File: src/rtl/div_root_pkg.sv
// Shared types and constants for the divide / n-th root engine.
// DIV_ROOT_ROUND_EN adds a guard quotient bit so divide results round half up.
package div_root_pkg;

   localparam int IN1_W  = 10;
   localparam int IN2_W  = 3;
   localparam int OUT_W  = 20;
   localparam int FRAC_W = 10;

`ifdef DIV_ROOT_ROUND_EN
   localparam int DIV_W = OUT_W + 1;
`else
   localparam int DIV_W = OUT_W;
`endif

   localparam logic MODE_DIV  = 1'b0;
   localparam logic MODE_ROOT = 1'b1;

   typedef enum logic [2:0] {
      IDLE,
      DIV,
      ROOT_MUL,
      ROOT_CMP,
      DONE
   } state_t;

endpackage

File: src/rtl/fx_mul.sv
// Combinational 10.10 x 10.10 multiply returning a 10.10 product.
// sat flags any integer bits beyond the 10.10 range.
module fx_mul
   import div_root_pkg::*;
(
   input  logic [OUT_W-1:0] a,
   input  logic [OUT_W-1:0] b,
   output logic [OUT_W-1:0] p,
   output logic             sat
);

   logic [2*OUT_W-1:0] full;

   assign full = {{OUT_W{1'b0}}, a} * {{OUT_W{1'b0}}, b};
   assign p    = full[OUT_W+FRAC_W-1:FRAC_W];
   assign sat  = |full[2*OUT_W-1:OUT_W+FRAC_W];

endmodule

File: src/rtl/div_root_engine.sv
// Iterative engine: restoring divide of x by k, or bitwise n-th root of x (10.10 result).
// Build option DIV_ROOT_ROUND_EN: divide rounds half up using one extra quotient bit.
module div_root_engine
   import div_root_pkg::*;
(
   input  logic             clk,
   input  logic             rst_n,
   input  logic             in_valid,
   input  logic             in_mode,
   input  logic [IN1_W-1:0] in_data_1,
   input  logic [IN2_W-1:0] in_data_2,
   output logic             out_valid,
   output logic [OUT_W-1:0] out_data
);

   localparam int CNT_W = 5;

   state_t           state_reg, state_next;
   logic [OUT_W-1:0] tgt_reg, tgt_next;
   logic [IN2_W-1:0] k_reg, k_next;
   logic             mode_reg, mode_next;
   logic             zero_reg, zero_next;
   logic [DIV_W-1:0] acc_reg, acc_next;
   logic [DIV_W-1:0] dvd_reg, dvd_next;
   logic [IN2_W-1:0] rem_reg, rem_next;
   logic [CNT_W-1:0] bit_reg, bit_next;
   logic [IN2_W-1:0] mul_cnt_reg, mul_cnt_next;
   logic [OUT_W-1:0] p_reg, p_next;
   logic             sat_reg, sat_next;

   logic [OUT_W-1:0] trial, mul_a, mul_p, p_cmp;
   logic             mul_sat;
   logic [IN2_W:0]   rem_sh, rem_diff;
   logic [OUT_W-1:0] div_res, result;

   assign trial  = acc_reg[OUT_W-1:0] | ({{(OUT_W-1){1'b0}}, 1'b1} << bit_reg);
   assign mul_a  = (mul_cnt_reg == '0) ? trial : p_reg;
   assign p_cmp  = (k_reg == IN2_W'(1)) ? trial : p_reg;
   assign rem_sh   = {rem_reg, dvd_reg[DIV_W-1]};
   assign rem_diff = rem_sh - {1'b0, k_reg};

   fx_mul u_mul (
      .a   (mul_a),
      .b   (trial),
      .p   (mul_p),
      .sat (mul_sat)
   );

   always_ff @(posedge clk or negedge rst_n) begin
      if (!rst_n) begin
         state_reg   <= IDLE;
         tgt_reg     <= '0;
         k_reg       <= '0;
         mode_reg    <= 1'b0;
         zero_reg    <= 1'b0;
         acc_reg     <= '0;
         dvd_reg     <= '0;
         rem_reg     <= '0;
         bit_reg     <= '0;
         mul_cnt_reg <= '0;
         p_reg       <= '0;
         sat_reg     <= 1'b0;
      end else begin
         state_reg   <= state_next;
         tgt_reg     <= tgt_next;
         k_reg       <= k_next;
         mode_reg    <= mode_next;
         zero_reg    <= zero_next;
         acc_reg     <= acc_next;
         dvd_reg     <= dvd_next;
         rem_reg     <= rem_next;
         bit_reg     <= bit_next;
         mul_cnt_reg <= mul_cnt_next;
         p_reg       <= p_next;
         sat_reg     <= sat_next;
      end
   end

   always_comb begin
      state_next   = state_reg;
      tgt_next     = tgt_reg;
      k_next       = k_reg;
      mode_next    = mode_reg;
      zero_next    = zero_reg;
      acc_next     = acc_reg;
      dvd_next     = dvd_reg;
      rem_next     = rem_reg;
      bit_next     = bit_reg;
      mul_cnt_next = mul_cnt_reg;
      p_next       = p_reg;
      sat_next     = sat_reg;
      case (state_reg)
         IDLE: begin
            if (in_valid) begin
               tgt_next     = {in_data_1, {FRAC_W{1'b0}}};
               dvd_next     = {in_data_1, {(DIV_W-IN1_W){1'b0}}};
               k_next       = in_data_2;
               mode_next    = in_mode;
               zero_next    = (in_mode == MODE_ROOT) && (in_data_2 == '0 || in_data_1 == '0);
               acc_next     = '0;
               rem_next     = '0;
               mul_cnt_next = '0;
               p_next       = '0;
               sat_next     = 1'b0;
               bit_next     = CNT_W'(OUT_W - 1);
               // Root with k = 0 borrows the divide sequencer purely for its timing
               if (in_mode == MODE_DIV) begin
                  bit_next   = CNT_W'(DIV_W - 1);
                  state_next = DIV;
               end else if (in_data_2 == '0) begin
                  state_next = DIV;
               end else if (in_data_2 == IN2_W'(1)) begin
                  state_next = ROOT_CMP;
               end else begin
                  state_next = ROOT_MUL;
               end
            end
         end
         DIV: begin
            dvd_next = dvd_reg << 1;
            if (rem_sh >= {1'b0, k_reg}) begin
               rem_next = rem_diff[IN2_W-1:0];
               acc_next = {acc_reg[DIV_W-2:0], 1'b1};
            end else begin
               rem_next = rem_sh[IN2_W-1:0];
               acc_next = {acc_reg[DIV_W-2:0], 1'b0};
            end
            bit_next = bit_reg - CNT_W'(1);
            if (bit_reg == '0) state_next = DONE;
         end
         ROOT_MUL: begin
            p_next       = mul_p;
            sat_next     = sat_reg | mul_sat;
            mul_cnt_next = mul_cnt_reg + IN2_W'(1);
            if (mul_cnt_reg == k_reg - IN2_W'(2)) state_next = ROOT_CMP;
         end
         ROOT_CMP: begin
            if (!sat_reg && p_cmp <= tgt_reg) acc_next = DIV_W'(trial);
            sat_next     = 1'b0;
            mul_cnt_next = '0;
            bit_next     = bit_reg - CNT_W'(1);
            if (bit_reg == '0)            state_next = DONE;
            else if (k_reg == IN2_W'(1)) state_next = ROOT_CMP;
            else                         state_next = ROOT_MUL;
         end
         DONE:    state_next = IDLE;
         default: state_next = IDLE;
      endcase
   end

`ifdef DIV_ROOT_ROUND_EN
   logic [DIV_W:0] rnd_sum;
   assign rnd_sum = {1'b0, acc_reg} + (DIV_W + 1)'(1);
   assign div_res = rnd_sum[DIV_W] ? {OUT_W{1'b1}} : rnd_sum[OUT_W:1];
`else
   assign div_res = acc_reg[OUT_W-1:0];
`endif

   assign result    = zero_reg ? '0 : ((mode_reg == MODE_DIV) ? div_res : acc_reg[OUT_W-1:0]);
   assign out_valid = (state_reg == DONE);
   assign out_data  = out_valid ? result : '0;

endmodule

File: config.mk
export PLATFORM = asap7
export DESIGN_NAME = div_root_engine
export DESIGN_NICKNAME = d
export VERILOG_FILES = /design/src/rtl/div_root_pkg.sv /design/src/rtl/fx_mul.sv /design/src/rtl/div_root_engine.sv
export SDC_FILE = /design/constraint.sdc
export NUM_CORES = 1
export LEC_CHECK = 0
export ABC_AREA = 1
export BUFFER_PORTS_ARGS = -buffer_cell BUFx4_ASAP7_75t_R
export CAP_MARGIN = 20
export CORE_UTILIZATION = 40
export CORNER = TC
export DETAILED_ROUTE_END_ITERATION = 12
export GPL_TIMING_DRIVEN = 0
export PLACE_DENSITY = 0.69
export REMOVE_ABC_BUFFERS = 1
export SYNTH_ARGS = -nofsm -noshare
export SYNTH_HDL_FRONTEND = slang
export SYNTH_HIERARCHICAL = 1
export SYNTH_MINIMUM_KEEP_SIZE = 0
export SYNTH_SLANG_ARGS = --single-unit
export TNS_END_PERCENT = 1
File: constraint.sdc
# times in ps, capacitances in fF
create_clock -name clk -period 1514 [get_ports clk]
set_input_delay 302.8 -clock clk [delete_from_list [all_inputs] [get_ports clk]]
set_output_delay 302.8 -clock clk [all_outputs]
set_load 1 [all_outputs]
======== Word-level counts from Yosys, hierarchy flattened ========
Cells that the tools add are included.
word-level totals
  bits of input ports ..................... 17
  register bits after elaboration ......... 89
  word-level logic and storage cells ...... 83
  output and inout bits ................... 21
cells by class
  order comparisons ....................... 2
  muxes and demuxes ....................... 28
  reduce and logical (&&, ||, !) cells .... 23
  $add $sub $neg .......................... 4
  eq/ne operators ......................... 11
  multiply operators ...................... 1
  bitwise operators ....................... 2
  shift operators ......................... 1
operators with widths
  kind                    number
  $mux W20                7
  $pmux W20 S2            2
  $pmux W20 S3            1
  $mul A20 B20 Y40        1
  $le A20 B20 Y1          1
  $or A20 B20 Y20         1
  $shl A1 B5 Y20 const A  1
  $mux W3                 6
  $pmux W3 S4             1
  $logic_not A10 Y1       1
  $pmux W5 S2             1
  $reduce_and A2 Y1       5
  $reduce_or A10 Y1       1
  $eq A3 B1 Y1 const B    3
  $logic_not A3 Y1        3
  $pmux W3 S3             1
  $ne A2 B2 Y1 const B    4
  $eq A3 B2 Y1 const B    2
  $pmux W3 S2             1
  $reduce_and A3 Y1       2
  $reduce_bool A2 Y1      3
  $reduce_bool A3 Y1      2
  $logic_not A5 Y1        1
  $mux W5                 1
  15 further kinds        20

======== Depth between registers and ports, before layout ========
Gate-level depths: netlist (run 1).
  word-level depth ........................ 7
  mapped depth ............................ 39
  mapped depth without buffers ............ 36

======== Hierarchy ========
The synthesis (run 1) kept the hierarchy.
modules (own cells, without submodules)
  module           times used  cells each  area an instance (um^2)
  fx_mul           1           1934        193.724
  div_root_engine  1           652         84.404

======== Worst setup path after synthesis (run 1) ========
Ideal clock, no wire load.
  path type ............................... flip-flop to flip-flop
  start ................................... register bit_reg[2]
  end ..................................... register sat_reg
  stages on the path, launching flop included .. 35
  data arrival time ....................... 1017.3 ps
  path slack .............................. 477.7 ps
  buffers on the path ..................... 4
  data required time ...................... 1495.0 ps
  cells stage by stage .................... DFFASRHQNx1 -> BUFx6f -> NAND3x1 -> INVx1 -> AO21x1 -> BUFx2 -> AO21x1 -> BUFx2 -> BUFx2 -> AND2x2 -> FAx1 -> INVx1 -> FAx1 -> INVx1 -> FAx1 -> INVx1 -> FAx1 -> INVx1 -> FAx1 -> INVx1 -> FAx1 -> INVx1 -> FAx1 -> XOR2x2 -> AO21x1 -> AO21x1 -> AO21x1 -> AO21x1 -> AO21x1 -> XNOR2x1 -> NAND2x1 -> NOR2x1 -> NAND3x1 -> OA21x2 -> AO21x1
between the ends
  word-level cells in the longest chain between the ends .. 7
RTL lines
  what                    RTL line                text
  start, declared         div_root_engine.sv:26   logic [CNT_W-1:0] bit_reg, bit_next;
  start signal, assigned  div_root_engine.sv:72   bit_reg <= bit_next;
  $shl A1 B5 Y20          div_root_engine.sv:36   assign trial = acc_reg[OUT_W-1:0] | ({{(OUT_W-1){1'b0}}, 1'b1} << bit_reg);
  $or A20 B20 Y20         div_root_engine.sv:36
  via trial[0]            div_root_engine.sv:31   logic [OUT_W-1:0] trial, mul_a, mul_p, p_cmp;
  $mux W20                div_root_engine.sv:37   assign mul_a = (mul_cnt_reg == '0) ? trial : p_reg;
  via mul_a[0]            div_root_engine.sv:31
  $mul A20 B20 Y40        fx_mul.sv:14            assign full = {{OUT_W{1'b0}}, a} * {{OUT_W{1'b0}}, b};
  $reduce_or A10 Y1       fx_mul.sv:16            assign sat = |full[2*OUT_W-1:OUT_W+FRAC_W];
  via mul_sat             div_root_engine.sv:32   logic mul_sat;
  $or A1 B1 Y1            div_root_engine.sv:133  sat_next = sat_reg | mul_sat;
  $pmux W1 S3             div_root_engine.sv:92   case (state_reg)
  end signal, assigned    div_root_engine.sv:75   sat_reg <= sat_next;
  end, declared           div_root_engine.sv:29   logic sat_reg, sat_next;
The timed path passes the listed nets, and every way through them passes these cells.
A chain may end at the register's enable or synchronous reset.

======== Worst setup path in the final report (run 1) ========
  start ................................... register bit_reg[2]
  end ..................................... register sat_reg
between the ends
  word-level cells in the longest chain between the ends .. 7
RTL lines
  what               RTL line
  $shl A1 B5 Y20     div_root_engine.sv:36
  $or A20 B20 Y20    div_root_engine.sv:36
  $mux W20           div_root_engine.sv:37
  via mul_a[0]       div_root_engine.sv:31
  $mul A20 B20 Y40   fx_mul.sv:14
  $reduce_or A10 Y1  fx_mul.sv:16
  via mul_sat        div_root_engine.sv:32
  $or A1 B1 Y1       div_root_engine.sv:133
  $pmux W1 S3        div_root_engine.sv:92
The timed path passes the listed nets, and every way through them passes these cells.

==> results of run 1 <==
## area by class of cell
cell class / instances / area (um^2)
fill: 3638 / 403
clock inverter: 3 / 0.233
clock buffer: 11 / 1.85
tie: 79 / 3.46
multi-input combinational: 1692 / 208
sequential: 79 / 29.9
timing repair buffer: 40 / 4.39
inverter: 697 / 30.8
tap: 243 / 7.09
## worst min-delay path by stage
stage | depth (start not counted) | endpoint | slack (ps)
floorplan | 1 | rem_reg[2]$_DFFE_PN0P_ | 56
global placement | 1 | rem_reg[2]$_DFFE_PN0P_ | 58
detailed placement | 1 | rem_reg[2]$_DFFE_PN0P_ | 59
CTS | 1 | rem_reg[2]$_DFFE_PN0P_ | 59
global route | 1 | rem_reg[2]$_DFFE_PN0P_ | 61
finish | 1 | rem_reg[2]$_DFFE_PN0P_ | 58
## metal layers
| metal | global-route usage | vias to the layer above |
|---|---|---|
| M6 | 0 | 0 |
| M1 | - | 6829 |
| M4 | 0.0111 | 66 |
| M3 | 0.179 | 963 |
| M5 | 0.00733 | 2 |
| M2 | 0.211 | 10900 |
| M7 | 0 | - |
## critical path, delay by kind of cell (launching register included)
kind / cells / cell delay [ps]
flops: 1 / 110
buf+inv: 3 / 73
compound gates: 13 / 407
fa+ha+maj: 3 / 240
simple gates: 9 / 315
xor+xnor: 2 / 91
## per-stage QoR
| step | std cells | hold slack, ps |
|---|---|---|
| 6_report | 2844 | 58.1 |
| 5_1_grt | 2844 | 60.6 |
| 4_1_cts | 2844 | 58.9 |
| 3_5_place_dp | 2830 | 58.9 |
| 3_3_place_gp | 2827 | 58.4 |
| 2_1_floorplan | 2547 | 55.8 |
## cell families (layout without fill, tap and decap cells)
kind of cell             after synthesis  count (layout)
AND/OR/NAND/NOR                      867             867
buffers and inverters                814             751
AO/OA/AOI/OAI                        336             336
adder cells (fa/ha/maj)              310             310
XOR/XNOR                             179             179
flip-flops                            79              79
other                                  1              79
## power breakdown
group | switching (W) | internal, W | total [W]
Combinational | 0.000216 | 0.000118 | 0.000335
Clock | 0.0000230 | 0.0000244 | 0.0000474
Sequential | 0.0000208 | 0.0000716 | 0.0000925
Total | 0.000260 | 0.000214 | 0.000474
## placed cells by master (no fill, tap or decap), types with 6 or more instances in the layout
master,n
BUFx8,9
NAND2x1,145
XNOR2x2,25
INVx1,688
OR3x1,8
NOR2x1,160
OA21x2,13
AO32x1,33
AND3x1,58
NOR3x1,6
NAND2x2,25
TIEHIx1,79
FAx1,309
XOR2x2,149
NAND3x1,12
AO21x1,115
AOI21x1,75
OAI21x1,56
NOR2x2,6
AND2x2,434
BUFx4,37
DFFASRHQNx1,79
AO22x1,21
AO221x1,12
==> summary by stage, run 1 <==
Drt
In this run the remaining antenna-violating nets after routing total 0. After detailed routing, the number of remaining DRC violations is 0. For this block, wires on M2 add up to 2.12 mm. The number of detailed-route iterations in the first pass is 6. The total wire length after detailed routing is 5.43 mm. Summed over all nets, wire length on M4 after detailed routing comes to 440 um. The total via count after detailed routing is 18800.

After detailed routing, the number of vias per cell comes to 6.61. The DRC violation total after the first TritonRoute iteration is 375. The average wire per cell in the routed design is 1.91 um. After detailed routing, the M3 layer carries 2.79 mm of wire.

Clock tree
The hold buffer count at CTS is 0. The total clock buffers created by CTS is 9. TritonCTS built the clock tree.

The later pin in the worst-skew pair is clocked with a latency of 56 ps. CTS saw 79 sinks. The clock root buffer master is BUFx8. The number of setup buffers added after CTS is 0. The H-tree was split into 3 levels.

Once the clock tree was built, the resizer swapped 0 gates to a different size. The clock passes through at most 2 buffers. Clock-pin slew was measured on the worst setup and hold paths at 18 ps.

Global routing
For this run the aggregate overflow at the end of global routing stands at 0. Across every metal layer, demand over resource in global routing totals 0.0845. Entering global routing, the biggest net connects 80 pins.

The global-route wire length before repair is 8.99 mm. The via count of the first global-routing pass is 18200.

Die
The region available for standard cell placement spans 689 um^2. The number of rows created at floorplan is 97. The floorplan step defined a die boundary enclosing 805 um^2.

The die is 28.4 um tall. The die is 28.4 um wide. 38 I/O pins were placed. The initial utilization of the core area, before any placement, comes to 0.404.

Setup path
The kind of critical path is flip-flop to flip-flop. The critical path starts at bit_reg[2]$_DFFE_PN0P_. The worst-path cell with the longest stage delay is AO21x1. STA puts the critical path data arrival time at 1312 ps. The peak fanout along the critical path is 22. The worst register-to-register path begins at bit_reg[2]$_DFFE_PN0P_.

The capturing element of the worst setup path is sat_reg$_DFFE_PN0P_. The worst register-to-register path has a setup slack of 239 ps. The most repeated library cell on the critical path is OAI21x1.

The worst register-to-register path ends at sat_reg$_DFFE_PN0P_. The kind of start point of the critical path is a flip-flop. The number of cells on the worst reg-to-reg path is 30.

For this run, the slowest stage of the critical path takes 117 ps. For the worst setup path, the data required time is 1551 ps. STA classifies the critical path endpoint as a flip-flop.

Power
The total power draw is 0.000474 W. The analysis attributes to cell leakage a power of 291 nW. Across the VDD grid, the largest voltage drop is 0.00175 V. The power density over cell area is 1660 nW/um^2.

STA
The number of failing hold endpoints at the final stage is 0. On the final layout, the worst clock skew is 3.92 ps. For the pin with the worst max-slew slack, the measured transition is 250 ps.

The sum of negative setup slack is 0 ps. Derived from the worst setup path, the maximum achievable clock frequency is 0.784 GHz. The ratio of final minimum period to clock period is 0.842. Setup violations remaining at the end of the flow were counted as 0. Setup repair after global routing left no endpoint under its margin. The least setup slack across all paths after layout is 239 ps. The final critical-path required period is 1275 ps.

The max-slew violation total from the final report was 0. In this run the tightest slew margin relative to its limit is 0.217.

Synth
The cell with the most instances after synthesis is INVx1. The simple-gate area share of the yosys netlist is 0.285. After synthesis the cells add up to 278 um^2.

Counting distinct cell types in the post-synthesis netlist gives 43. Ranked by total cell area, the synthesized netlist is headed by FAx1, AND2x2, INVx1. Of the total synthesized cell area, the portion taken by full adders, half adders and majority gates is 0.227.

The number of cells produced by synthesis is 2586. The share of flip-flops with an asynchronous set or reset after synthesis is 1.00. The synthesized area per cell is 0.108 um^2. During synthesis, Yosys emitted a total of 33 warnings. The fraction of the mapped netlist area in compound gates came to 0.131. For this run, the register share of the synthesized area comes to 0.108.

After synthesis the netlist holds a flip-flop and latch count of 79. The main flop type after synthesis is DFFASRHQNx1. After synthesis, the most frequently instantiated cells are INVx1, AND2x2, FAx1. The area share of xor/xnor cells in the synthesized design is 0.103.

The area share of the largest cell type after synthesis is 0.227. The largest area contributor in the synthesized netlist is FAx1. By area, the combinational part of the netlist is dominated by simple AND/OR/NAND/NOR gates.

Finish
Compared with the post-synthesis result, the final layout area differs by 2.68%. In the final layout, the share of cells above drive strength 1 is 0.279. 0 antenna diodes ended up in the layout. The finished cells cover 286 um^2. The post-layout net count is 2924.

For this run, the share of the core covered by cells in the final layout is 0.415.

Placement
Buffers placed on the I/O ports in this run total 37. The cell area after placement is 283 um^2. The worst slack after detailed placement is 252 ps. The placed wire-length estimate after detailed placement is 4.19 mm.

The congestion estimate from routability-driven global placement came to 0.582.

Hold path
The startpoint of the lowest-slack hold path is rem_reg[2]$_DFFE_PN0P_. The classification of the worst-slack hold path is flip-flop to flip-flop.

Job
The max-capacitance violation count is 0.

Run status
The flow ran to the end, and the final reports show no timing, DRC or antenna violations.
Note: power is estimated with default switching activity, not from simulation.
==> inputs of run 2 (changes only) <==
Settings changed: PLACE_DENSITY 0.69 to 0.71.
Clock period 1514 ps to 1067 ps, I/O delays scaled along.
==> summary by stage, run 2 (same netlist as run 1, synthesis figures left out) <==
Clock tree
The tree is rooted in a BUFx8. The depth of the CTS H-tree was 3 (unchanged). The clock edge transition at the registers on the reported setup and hold paths is 17 ps (-2 ps). The clock latency on the worst-skew pair is 56 ps (about the same). The buffer levels on the longest clock path is 2 (unchanged).

The total clock buffers created by CTS is 9 (unchanged). The total number of clock tree sinks is 79 (unchanged). TritonCTS built the clock tree.

Run status
The flow ran to the end, and the final reports show no timing, DRC or antenna violations.

Placement
The worst slack after detailed placement came to -186 ps (-438 ps). The placed wire-length estimate after detailed placement is 4.15 mm (-1.1%). The routability congestion estimate from global placement is 0.586 (+0.62%). The count of buffers inserted at the top-level ports is 37 (unchanged). The number of placed instances with taps included is 2830 (unchanged).

STA
The final critical-path required period is 1059 ps (-216 ps). The number of endpoints failing setup at the final stage is 0 (unchanged). The final clock skew was 4.57 ps (+0.648 ps).

The least setup slack across all paths after layout was 7.75 ps (-231 ps). The max-slew violation total from the final report is 0 (unchanged). The number of failing hold endpoints at the final stage is 0 (unchanged). Setup repair after global routing could not meet its margin everywhere.

The ratio of final minimum period to clock period is 0.993 (+0.151). The worst hold slack is 59.0 ps (+0.842 ps). The sum of negative setup slack is 0 ps (unchanged). The worst slew margin relative to its limit came to 0.280 (+0.0631). The timing-limited maximum frequency is 0.944 GHz (+20%).

The transition time of the tightest slew-check pin was 230 ps (-20.2 ps).

Drt
The via density per instance is 7.01 (+6.1%). The remaining routing DRC violations was 0 (unchanged). The DRC violation total after the first TritonRoute iteration is 505 (+35%). The total via count after detailed routing came to 21500 (+14%). The total wire length after detailed routing is 7.39 mm (+36%). The number of detailed-route iterations in the first pass was 4 (-2). The number of antenna-violating nets in the routed design came to 0 (unchanged). The average wire per cell in the routed design is 2.41 um (+27%).

Setup path
STA classifies the critical path startpoint as a flip-flop. The data arrival time of the critical path came to 1108 ps (-204 ps). The peak fanout along the critical path is 9 (-59%). By startpoint and endpoint, the worst setup path is classified as flip-flop to flip-flop.

The data required time at the worst endpoint is 1116 ps (-435 ps). The worst-path cell with the longest stage delay is DFFASRHQNx1. The worst setup path is captured at a flip-flop. The delay of the slowest critical-path stage is 61 ps (-56 ps).

Among the stages of the critical path, the cell type that occurs most often is INVx1.

Power
The cell internal power dissipation is 0.000379 W (+77%). The power density over cell area came to 2650 nW/um^2 (+60%). The part of the total power dissipated in sequential elements came to 0.150 (-0.045).

The power spent charging and discharging nets is 0.000444 W (+71%). The clock network power share came to 0.083 (-0.017). The proportion of total power due to net switching was 0.539 (-0.00888). The static power due to leakage is 339 nW (+17%). The total power draw was 0.000823 W (+73%). The fraction of power consumed by combinational cells is 0.766 (+0.061). The peak supply drop is 0.00224 V (+28%).

Finish
The final-layout fill cell count was 3480 (-4.3%). The multi-input logic area is 214 um^2 (+3.2%). The share of cells above drive strength 1 was 0.344 (+0.0651). The post-route non-filler standard cell count was 3061 (+7.6%).

Leaving out fill and tap cells, the most frequent cell in the layout is INVx1. The area growth from synthesis to layout is 11.4%. The post-layout net count came to 3141 (+7.4%).

The area used by sequential logic in the layout came to 29.9 um^2 (unchanged). Leaving out fill and tap cells, the most frequent cells in the layout are INVx1, AND2x2, FAx1. The number of antenna diodes is 0 (unchanged).

Global routing
The total grt overflow is 0 (unchanged). The via count of the first global-routing pass is 19200 (+5.3%). The largest net degree at the start of global routing is 80 (unchanged).

The global router's overall resource usage was 0.105 (+0.0205). The global-route wire length before repair is 10.6 mm (+18%).

Die
The floorplan die area is 805 um^2 (unchanged). The core area is 689 um^2 (unchanged). The top-level I/O count is 38 (unchanged). The overall die width is 28.4 um (unchanged). The vertical die dimension is 28.4 um (unchanged). The starting density of the core is 0.404 (unchanged). The number of rows created at floorplan is 97 (unchanged).

Hold path
The min-delay analysis places its worst path in the category flip-flop to flip-flop.

Job
The max-capacitance violation count came to 0 (unchanged).
run 2: what timing repair did:
item | 4_1_cts | 5_1_grt
gates resized for setup | 58 | 53
setup buffers | 57 | 106
cloned | 38 | 16
hold buffers | 0 | 0
pin swaps | 47 | 146
endpoints found under the setup margin | 21 | 2
endpoints found under the hold margin | 0 | 0
run 2: path summary, 6_finish.rpt:
path,from,slack (ps),end,cells after the start
min in group asynchronous,rst_n,185,dvd_reg[16]$_DFFE_PN0P_,1
max in group asynchronous,rst_n,821,acc_reg[16]$_DFFE_PN0P_,1
hold / removal,rem_reg[2]$_DFFE_PN0P_,59,rem_reg[2]$_DFFE_PN0P_,1
setup / recovery,bit_reg[0]$_DFFE_PN0P_,8,sat_reg$_DFFE_PN0P_,37
hold reg to reg,rem_reg[2]$_DFFE_PN0P_,59,rem_reg[2]$_DFFE_PN0P_,1
setup reg to reg,bit_reg[0]$_DFFE_PN0P_,8,sat_reg$_DFFE_PN0P_,37
run 2: critical path, delay by kind of cell, from the launching register on:
family          cells  cell delay (ps)
flops               1               61
buf+inv            12              251
fa+ha+maj           6              282
xor+xnor            1               33
simple gates        8              186
compound gates     10              226
run 2: power groups by stage:
stage / logic (W) / registers (W) / clock network [W]
global route: 0.000649 / 0.000125 / 0.0000713
global placement: 0.000460 / 0.000132 / 0
CTS: 0.000554 / 0.000123 / 0.0000686
floorplan: 0.000395 / 0.000129 / 0
detailed placement: 0.000472 / 0.000132 / 0
finish: 0.000630 / 0.000123 / 0.0000687
run 2: metal layers:
layer  up-vias  wire [um]  track usage
M1        7341          -            -
M2       12100       2320        0.234
M3        1854       3730        0.219
M4         161       1100       0.0383
M5          10        227       0.0186
M6           2          8            0
M7           -         12      0.00160
run 2: per-stage QoR:
step,area [um^2],util
after floorplan,272,-
after global placement,283,0.411
after detailed placement,283,0.412
after CTS,296,0.430
after global routing,310,0.450
final,310,0.450
run 2: area by class of cell:
| type | count | share of cell area |
|---|---|---|
| Multi-Input combinational cell | 1735 | 0.692 |
| Inverter | 697 | 0.101 |
| Sequential cell | 79 | 0.0966 |
| Timing Repair Buffer | 207 | 0.0684 |
| Tap cell | 243 | 0.0229 |
| Tie cell | 79 | 0.0111 |
| Clock buffer | 11 | 0.00621 |
| Timing Repair inverter | 7 | 0.00132 |
| Clock inverter | 3 | 0.000753 |
